$ cat config.mk
export PLATFORM = asap7
export DESIGN_NAME = dds_func_gen
export DESIGN_NICKNAME = d
export VERILOG_FILES = /design/src/rtl/dds_pkg.sv /design/src/rtl/sine_quarter_rom.sv /design/src/rtl/dds_func_gen.sv
export SDC_FILE = /design/constraint.sdc
export NUM_CORES = 1
export LEC_CHECK = 0
export BUFFER_PORTS_ARGS = -buffer_cell BUFx4_ASAP7_75t_R
export CAP_MARGIN = 25
export CORE_UTILIZATION = 50
export CORNER = TC
export DETAILED_ROUTE_END_ITERATION = 7
export PLACE_DENSITY_LB_ADDON = 0.1
export SKIP_CTS_REPAIR_TIMING = 1
export SLEW_MARGIN = 25
export SYNTH_ARGS = -nofsm -noshare
export SYNTH_HDL_FRONTEND = slang
export SYNTH_SLANG_ARGS = --single-unit
$ cat constraint.sdc
# times in ps, capacitances in fF
create_clock -name clk -period 630 [get_ports clk]
set_clock_uncertainty 10 [all_clocks]
set_input_delay 0 -clock clk [delete_from_list [all_inputs] [get_ports clk]]
set_output_delay 0 -clock clk [all_outputs]
set_load 1 [all_outputs]
$ cat src/rtl/dds_pkg.sv
// dds_pkg: shared definitions for the DDS function generator.
//  - waveform function codes carried on cfg_func and through the pipeline
//  - Galois LFSR tap mask / seed and the single-step helper
//  - midscale helper for offset-binary samples
//  - sine_mag: constant function used to build the quarter-wave sine ROM
package dds_pkg;

  localparam logic [2:0] FUNC_SQUARE = 3'd0;
  localparam logic [2:0] FUNC_SINE   = 3'd1;
  localparam logic [2:0] FUNC_TRI    = 3'd2;
  localparam logic [2:0] FUNC_SAW    = 3'd3;
  localparam logic [2:0] FUNC_NOISE  = 3'd4;
  localparam logic [2:0] FUNC_ARB    = 3'd5;
  localparam logic [2:0] FUNC_MID    = 3'd6;

  // Right-shifting Galois form of x^32 + x^22 + x^2 + x + 1.
  localparam logic [31:0] LFSR_TAPS = 32'h8020_0003;
  localparam logic [31:0] LFSR_SEED = 32'h0000_0001;

  // Advance the noise LFSR by one step.
  function automatic logic [31:0] lfsr_step(input logic [31:0] s);
    if (s[0]) begin
      return (s >> 1) ^ LFSR_TAPS;
    end else begin
      return s >> 1;
    end
  endfunction

  // Offset-binary zero level for a w-bit sample (w <= 16).
  function automatic logic [15:0] midscale(input int unsigned w);
    return 16'h0001 << (w - 1);
  endfunction

  // round((2^(ow-1)-1) * sin(pi/2 * idx / 2^aw)) evaluated with Q30 fixed
  // point Taylor series; only ever called with constant arguments to fill
  // the ROM, so no hardware is generated for the arithmetic.
  function automatic int sine_mag(input int idx, input int aw, input int ow);
    longint x;
    longint x2;
    longint term;
    longint sum;
    longint peak;
    x    = (64'sd3373259426 * longint'(idx)) >>> (aw + 1);
    x2   = (x * x) >>> 30;
    term = x;
    sum  = x;
    for (int k = 1; k <= 6; k++) begin
      term = -((term * x2) >>> 30) / longint'((2 * k) * (2 * k + 1));
      sum  = sum + term;
    end
    peak = (64'sd1 <<< (ow - 1)) - 64'sd1;
    return int'((sum * peak + (64'sd1 <<< 29)) >>> 30);
  endfunction

endpackage

$ cat src/rtl/sine_quarter_rom.sv
// sine_quarter_rom: registered full-wave sine built from a quarter-wave table.
//  The top two phase bits select the quadrant: bit 0 mirrors the table index,
//  bit 1 negates the magnitude around midscale.
// Ports:
//  clk, reset  clock and async active-high reset
//  en          sample register update enable
//  phase       top SIN_AW+2 bits of the phase accumulator
//  sample      offset-binary sine sample, one cycle after phase
module sine_quarter_rom
  import dds_pkg::*;
#(
  parameter int unsigned SIN_AW = 6,
  parameter int unsigned OUT_W  = 8
) (
  input  logic              clk,
  input  logic              reset,
  input  logic              en,
  input  logic [SIN_AW+1:0] phase,
  output logic [OUT_W-1:0]  sample
);

  localparam logic [OUT_W-1:0] MID  = OUT_W'(midscale(OUT_W));
  localparam logic [OUT_W-2:0] PEAK = {(OUT_W-1){1'b1}};

  logic [OUT_W-2:0]  rom [2**SIN_AW];
  logic [1:0]        quad;
  logic [SIN_AW-1:0] idx;
  logic [SIN_AW-1:0] idx_m;
  logic [OUT_W-2:0]  mag;
  logic [OUT_W-1:0]  sample_nxt;

  for (genvar g = 0; g < 2**SIN_AW; g++) begin : g_rom
    assign rom[g] = (OUT_W-1)'(sine_mag(g, SIN_AW, OUT_W));
  end

  // Quadrant decode and mirror/negate around midscale.
  always_comb begin
    quad  = phase[SIN_AW+1:SIN_AW];
    idx   = phase[SIN_AW-1:0];
    idx_m = idx;
    if (quad[0]) begin
      idx_m = (~idx) + {{(SIN_AW-1){1'b0}}, 1'b1};
    end else begin
      idx_m = idx;
    end
    // Mirrored index 0 would be entry 2^SIN_AW, i.e. the crest itself.
    if (quad[0] && (idx == {SIN_AW{1'b0}})) begin
      mag = PEAK;
    end else begin
      mag = rom[idx_m];
    end
    if (quad[1]) begin
      sample_nxt = MID - {1'b0, mag};
    end else begin
      sample_nxt = MID + {1'b0, mag};
    end
  end

  // Output register (stage 1 for the sine path).
  always_ff @(posedge clk or posedge reset) begin
    if (reset) begin
      sample <= MID;
    end else if (en) begin
      sample <= sample_nxt;
    end
  end

endmodule

$ cat src/rtl/dds_func_gen.sv
// dds_func_gen: DDS function generator (phase accumulator + waveform stage).
//  Configuration is staged in a pending register and applied only at a phase
//  wrap (or immediately when the accumulator is stopped), so the output never
//  switches function, frequency or amplitude mid-period.
//  Pipeline: acc -> stage 1 (wave / ROM / external RAM) -> stage 2 (amp, out).
// Ports:
//  clk, reset        clock and async active-high reset
//  en                accumulator advance enable
//  cfg_valid/ready   configuration handshake
//  cfg_func/ftw/amp  function code, tuning word, attenuation shift
//  arb_addr          address to external synchronous waveform RAM
//  arb_data          RAM read data, one cycle after arb_addr
//  arb_sel           active function is arbitrary
//  out, out_valid    sample and its qualifier (en delayed by two cycles)
module dds_func_gen
  import dds_pkg::*;
#(
  parameter int unsigned PHASE_W = 16,
  parameter int unsigned OUT_W   = 8,
  parameter int unsigned SIN_AW  = 6,
  parameter int unsigned ARB_AW  = 8
) (
  input  logic               clk,
  input  logic               reset,
  input  logic               en,
  input  logic               cfg_valid,
  output logic               cfg_ready,
  input  logic [2:0]         cfg_func,
  input  logic [PHASE_W-1:0] cfg_ftw,
  input  logic [1:0]         cfg_amp,
  output logic [ARB_AW-1:0]  arb_addr,
  input  logic [OUT_W-1:0]   arb_data,
  output logic               arb_sel,
  output logic [OUT_W-1:0]   out,
  output logic               out_valid
);

  localparam logic [OUT_W-1:0] MID = OUT_W'(midscale(OUT_W));

  // Active and pending configuration
  logic [PHASE_W-1:0] acc;
  logic [2:0]         func;
  logic [PHASE_W-1:0] ftw;
  logic [1:0]         amp;
  logic               pending;
  logic [2:0]         pend_func;
  logic [PHASE_W-1:0] pend_ftw;
  logic [1:0]         pend_amp;
  logic [31:0]        lfsr;

  logic [PHASE_W:0]   acc_sum;
  logic [PHASE_W-1:0] acc_nxt;
  logic               wrap;
  logic               apply;
  logic               accept;

  // Pipeline
  logic [OUT_W-1:0]   p;
  logic [OUT_W-1:0]   wave;
  logic [OUT_W-1:0]   sine_q;
  logic [OUT_W-1:0]   s1_wave;
  logic [2:0]         s1_func;
  logic [1:0]         s1_amp;
  logic               en_d1;
  logic [OUT_W-1:0]   s2_wave;
  logic signed [OUT_W-1:0] amp_diff;
  logic signed [OUT_W-1:0] amp_shift;
  logic [OUT_W-1:0]   out_nxt;

  assign cfg_ready = ~pending;

  // Accumulator add, wrap detection and config apply/accept decisions.
  always_comb begin
    acc_sum = {1'b0, acc} + {1'b0, ftw};
    wrap    = en & acc_sum[PHASE_W];
    if (en) begin
      acc_nxt = acc_sum[PHASE_W-1:0];
    end else begin
      acc_nxt = acc;
    end
    // Pending is only set after the cycle it was accepted in, so a wrap in
    // the acceptance cycle cannot apply it.
    apply  = pending & (wrap | ~en);
    accept = cfg_valid & ~pending;
  end

  // Phase accumulator, RAM address and configuration registers.
  always_ff @(posedge clk or posedge reset) begin
    if (reset) begin
      acc       <= {PHASE_W{1'b0}};
      arb_addr  <= {ARB_AW{1'b0}};
      func      <= FUNC_MID;
      ftw       <= {PHASE_W{1'b0}};
      amp       <= 2'd0;
      arb_sel   <= 1'b0;
      pending   <= 1'b0;
      pend_func <= FUNC_MID;
      pend_ftw  <= {PHASE_W{1'b0}};
      pend_amp  <= 2'd0;
    end else begin
      acc      <= acc_nxt;
      // Tracks acc so RAM data lands in step with the stage-1 wave.
      arb_addr <= acc_nxt[PHASE_W-1 -: ARB_AW];
      if (apply) begin
        func    <= pend_func;
        ftw     <= pend_ftw;
        amp     <= pend_amp;
        arb_sel <= (pend_func == FUNC_ARB);
        pending <= 1'b0;
      end else if (accept) begin
        pend_func <= cfg_func;
        pend_ftw  <= cfg_ftw;
        pend_amp  <= cfg_amp;
        pending   <= 1'b1;
      end
    end
  end

  // Noise source, advanced once per enabled cycle.
  always_ff @(posedge clk or posedge reset) begin
    if (reset) begin
      lfsr <= LFSR_SEED;
    end else if (en) begin
      lfsr <= lfsr_step(lfsr);
    end
  end

  // Stage-1 arithmetic waveforms (sine and arbitrary come from ROM / RAM).
  always_comb begin
    p    = acc[PHASE_W-1 -: OUT_W];
    wave = MID;
    case (func)
      FUNC_SQUARE: wave = {OUT_W{~p[OUT_W-1]}};
      FUNC_TRI:    wave = p[OUT_W-1] ? ~{p[OUT_W-2:0], 1'b0} : {p[OUT_W-2:0], 1'b0};
      FUNC_SAW:    wave = p;
      FUNC_NOISE:  wave = lfsr[OUT_W-1:0];
      default:     wave = MID;
    endcase
  end

  sine_quarter_rom #(
    .SIN_AW (SIN_AW),
    .OUT_W  (OUT_W)
  ) u_sine (
    .clk    (clk),
    .reset  (reset),
    .en     (en),
    .phase  (acc[PHASE_W-1 -: SIN_AW+2]),
    .sample (sine_q)
  );

  // Stage-2 source select and attenuation.
  always_comb begin
    case (s1_func)
      FUNC_SINE: s2_wave = sine_q;
      FUNC_ARB:  s2_wave = arb_data;
      default:   s2_wave = s1_wave;
    endcase
    // Offset-binary minus midscale is exactly the MSB-flipped value read as
    // signed; the shifted result stays in range, so flipping back re-adds mid.
    amp_diff  = $signed({~s2_wave[OUT_W-1], s2_wave[OUT_W-2:0]});
    amp_shift = amp_diff >>> s1_amp;
    out_nxt   = {~amp_shift[OUT_W-1], amp_shift[OUT_W-2:0]};
  end

  // Stage registers; func/amp travel with the sample so each one is coherent.
  always_ff @(posedge clk or posedge reset) begin
    if (reset) begin
      s1_wave   <= MID;
      s1_func   <= FUNC_MID;
      s1_amp    <= 2'd0;
      en_d1     <= 1'b0;
      out_valid <= 1'b0;
      out       <= MID;
    end else begin
      en_d1     <= en;
      out_valid <= en_d1;
      if (en) begin
        s1_wave <= wave;
        s1_func <= func;
        s1_amp  <= amp;
      end
      if (en_d1) begin
        out <= out_nxt;
      end
    end
  end

endmodule

==> results by group <==
Die
  – Die area: about 310 sq um
  – Core area: about 240 sq um
  – Die height: 17.7 um
  – Initial Utilization: 0.511
  – Die width: 17.7 um
  – FP Rows: 57
  – I/O pin count: 52

Pwr
  – Comb pwr share: 0.609
  – VDD IR-drop max: around 0.0038 V
  – Internal Power: 1.08 mW
  – Total power: 1.85 mW
  – Switch share: 0.414
  – Sequential Power Share: 0.255
  – Clock share of power: 0.136
  – P_sw: approximately 0.77 mW
  – Pwr Density: 12700 nW/um^2
  – Leakage: 101 nW

Place
  – Dpl cell area: 132 sq um
  – RePlAce Congestion: 0.547
  – Pre-CTS setup slack: approximately 130 ps
  – Post-DP HPWL: 1.57 mm
  – PortBufs: 51
  – Placed cells: 1095

Setup path
  – Startpoint type of the worst setup path: register
  – CP max FO: 16
  – Crit path to: arb_sel$_DFFE_PP0P_
  – Origin of the critical flop-to-flop path: ftw[0]$_DFFE_PP0P_
  – Crit. Startpoint: ftw[0]$_DFFE_PP0P_
  – R2R Setup Slk: around 130 ps
  – Critical Path RT: slightly below 700 ps
  – Worst EP arrival: 548 ps
  – Crit path capture type: register
  – R2R cell count: 15
  – Reg-to-Reg End: arb_sel$_DFFE_PP0P_
  – CP Class: reg -> reg

Synthesis
  – Post-synthesis register bit count: roughly 120
  – Post-Syn Area: around 120 sq um
  – Yosys cell types: 43
  – Cells after Synth: 876
  – Synth top area cells: DFFASRHQNx1, NAND2x1, AOI21x1
  – Top cell type's share of synthesized area: 0.380
  – Post-synthesis sequential area ratio: 0.380
  – YS warnings: 1
  – Syn Area/Cell: 0.140 sq um
  – Biggest area consumer among synthesized cells: DFFASRHQNx1

CTS
  – Cts bufs inserted: 17
  – Clock Sinks: 123
  – Root Driver: BUFx4
  – CTS max path bufs: 2
  – Worst-Skew Late Latency: 86 ps
  – CTS clock-pin slew for the worst setup and hold paths: ~18 ps
  – CTS tree: built
  – H-tree depth: 4

Timing
  – Final worst-path cycle share: 0.789
  – Final-report hold violation count: 1
  – Headroom to the max-slew limit: 0.315
  – Achievable frequency: 2.01 GHz
  – RSZ-0062 raised after global routing: no
  – Worst hold slack: -0.559 ps
  – Max Slew Vio Count: 0
  – Fin worst setup slack: 133 ps
  – Clock period minus worst slack: slightly below 500 ps
  – # setup viols final: 0
  – TNS Setup: 0 ps
  – Least-Margin Pin Slew: 219 ps

Min path
  – Min-Delay Path Class: in -> reg

Drt
  – Initial DRC count: 301
  – Avg WL per Cell: roughly 2.0 um
  – Via count: between 8000 and 9000
  – Vias per cell: 7.18
  – Total Wirelength: 2.48 mm
  – DRC violation count after routing: 0
  – Antenna viol nets, final: 0
  – First-pass detailed-route iteration total: 4

Finish
  – Fraction of layout cells with a size suffix above 1: 0.417
  – Layout Cells excl Fill: 1232
  – Final core occ: 0.605
  – Synthesis-to-layout area growth: 18.3%
  – Final layout net count: 1141
  – Post-route cell area: 145 sq um
  – # diodes: 0

Run
  – Maxcap violations: 0

Global route
  – Vias in the first global route: between 7000 and 8000
  – Total congestion overflow: 0
  – Pin count of the biggest net entering global routing: 70
  – Gr usage total: 0.0943
  – Global-route wire length before repair: 3.81 mm

Status
  – Failing checks: negative hold slack
  – Status: complete, but fails checks
-- power by group through the flow --
| stage | clock network [mW] | logic, mW | registers (mW) |
|---|---|---|---|
| 2_1_floorplan | 0 | 1.06 | 0.430 |
| 3_3_place_gp | 0 | 1.09 | 0.478 |
| 3_5_place_dp | 0 | 1.10 | 0.478 |
| 4_1_cts | 0.253 | 1.10 | 0.473 |
| 5_1_grt | 0.261 | 1.18 | 0.480 |
| 6_report | 0.251 | 1.13 | 0.472 |
-- metal layers --
layer / vias to the layer above / routed length, um / track usage
M7: - / 0 / 0
M6: 0 / 0 / 0
M5: 0 / 41 / 0.0171
M4: 47 / 210 / 0.0241
M3: 481 / 1270 / 0.186
M2: 4984 / 964 / 0.235
M1: 3338 / - / -
-- final cells by class --
class | count | area [sq um]
inverters | 45 | 2.04
well taps | 114 | 3.32
flip-flops and latches | 123 | 46.6
tie cells | 123 | 5.38
multi-input cells | 624 | 67.5
repair buffers | 171 | 14.4
clock buffers | 18 | 3.54
clock inverters | 14 | 2.43
fillers | 1226 | 94.9
-- critical path, cell delays in order (launching register included) --
cell and delay (ps):
DFFASRHQNx1 74, NOR2x1 22, FAx1 20, INVx1 17, FAx1 23, INVx1 19, FAx1 28, MAJx2 39
OAI21x1 20, AO221x1 35, NAND2x1 15, AO21x1 32, AO21x1 24, BUFx3 36, OR4x1 48, OAI21x1 9
-- worst min-delay path by stage --
stage | slack [ps] | cells past startpoint | startpoint | to
after floorplan | -20 | 0 | en | en_d1$_DFF_PP0_
after global placement | 25 | 2 | cfg_ftw[14] | pend_ftw[14]$_DFFE_PP0P_
after detailed placement | 25 | 2 | cfg_ftw[11] | pend_ftw[11]$_DFFE_PP0P_
after CTS | -68 | 2 | cfg_ftw[6] | pend_ftw[6]$_DFFE_PP0P_
after global routing | 0.6 | 6 | cfg_ftw[13] | pend_ftw[13]$_DFFE_PP0P_
final | -0.6 | 4 | en | lfsr[25]$_DFFE_PP0P_
-- cells in the final DEF (no fill, tap or decap), types with 4 or more instances in the layout --
| master | count |
|---|---|
| BUFx3 | 11 |
| BUFx10 | 16 |
| AND4x1 | 8 |
| OA211x2 | 31 |
| BUFx4 | 52 |
| BUFx6f | 4 |
| BUFx2 | 105 |
| MAJx2 | 6 |
| DFFASRHQNx1 | 123 |
| AO32x1 | 7 |
| INVx1 | 41 |
| AO22x1 | 5 |
| OAI22x1 | 9 |
| OAI21x1 | 11 |
| AND3x1 | 11 |
| OR4x1 | 14 |
| AO21x1 | 68 |
| NAND2x1 | 86 |
| OR2x2 | 14 |
| XNOR2x2 | 32 |
| TIEHIx1 | 123 |
| XOR2x2 | 13 |
| AOI21x1 | 60 |
| AOI211x1 | 12 |
| OA21x2 | 68 |
| OA222x2 | 5 |
| NOR2x1 | 34 |
| AND2x2 | 78 |
| INVx6 | 4 |
| OR3x1 | 24 |
-- logic make-up (layout without fill, tap and decap cells) --
family / Yosys count / count (layout) / share of synthesized area
buffers and inverters: 128 / 248 / 0.0700
adder cells (fa/ha/maj): 9 / 9 / 0.0114
AND/OR/NAND/NOR: 274 / 274 / 0.201
flip-flops: 123 / 123 / 0.380
XOR/XNOR: 46 / 46 / 0.0602
AO/OA/AOI/OAI: 295 / 295 / 0.277
other: 1 / 123 / 0.000356
-- flip-flops by register name, summed over array words and instances (netlist names), 2 cells and up --
register,count
s1_wave,8
lfsr,32
out,8
pend_amp,2
s1_amp,2
acc,16
func,3
ftw,16
pend_ftw,16
pend_func,3
s1_func,3
amp,2
u_sine.sample,8
-- Yosys cell counts (all sizes together) --
cell and number:
AND4 8, MAJ 6, OA31 2, AND2 79, NAND3 2, NAND2 86
AND3 11, AO221 3, TIEHI 1, OR3 24, AO33 1, AO21 68
OA21 68, NOR2 34, INV 45, AOI22 3, DFFASRHQN 123, AOI221 3
OA222 5, XOR2 13, XNOR2 33, OAI22 9, OA22 3, OA211 31
AO22 5, AND5 2, OAI21 11, BUF 83, AOI211 12, FA 3
OR2 14, OR4 14, AO211 2, AO32 7, AOI21 60, AO31 2
No activity file was read; power rests on OpenSTA's default activity.
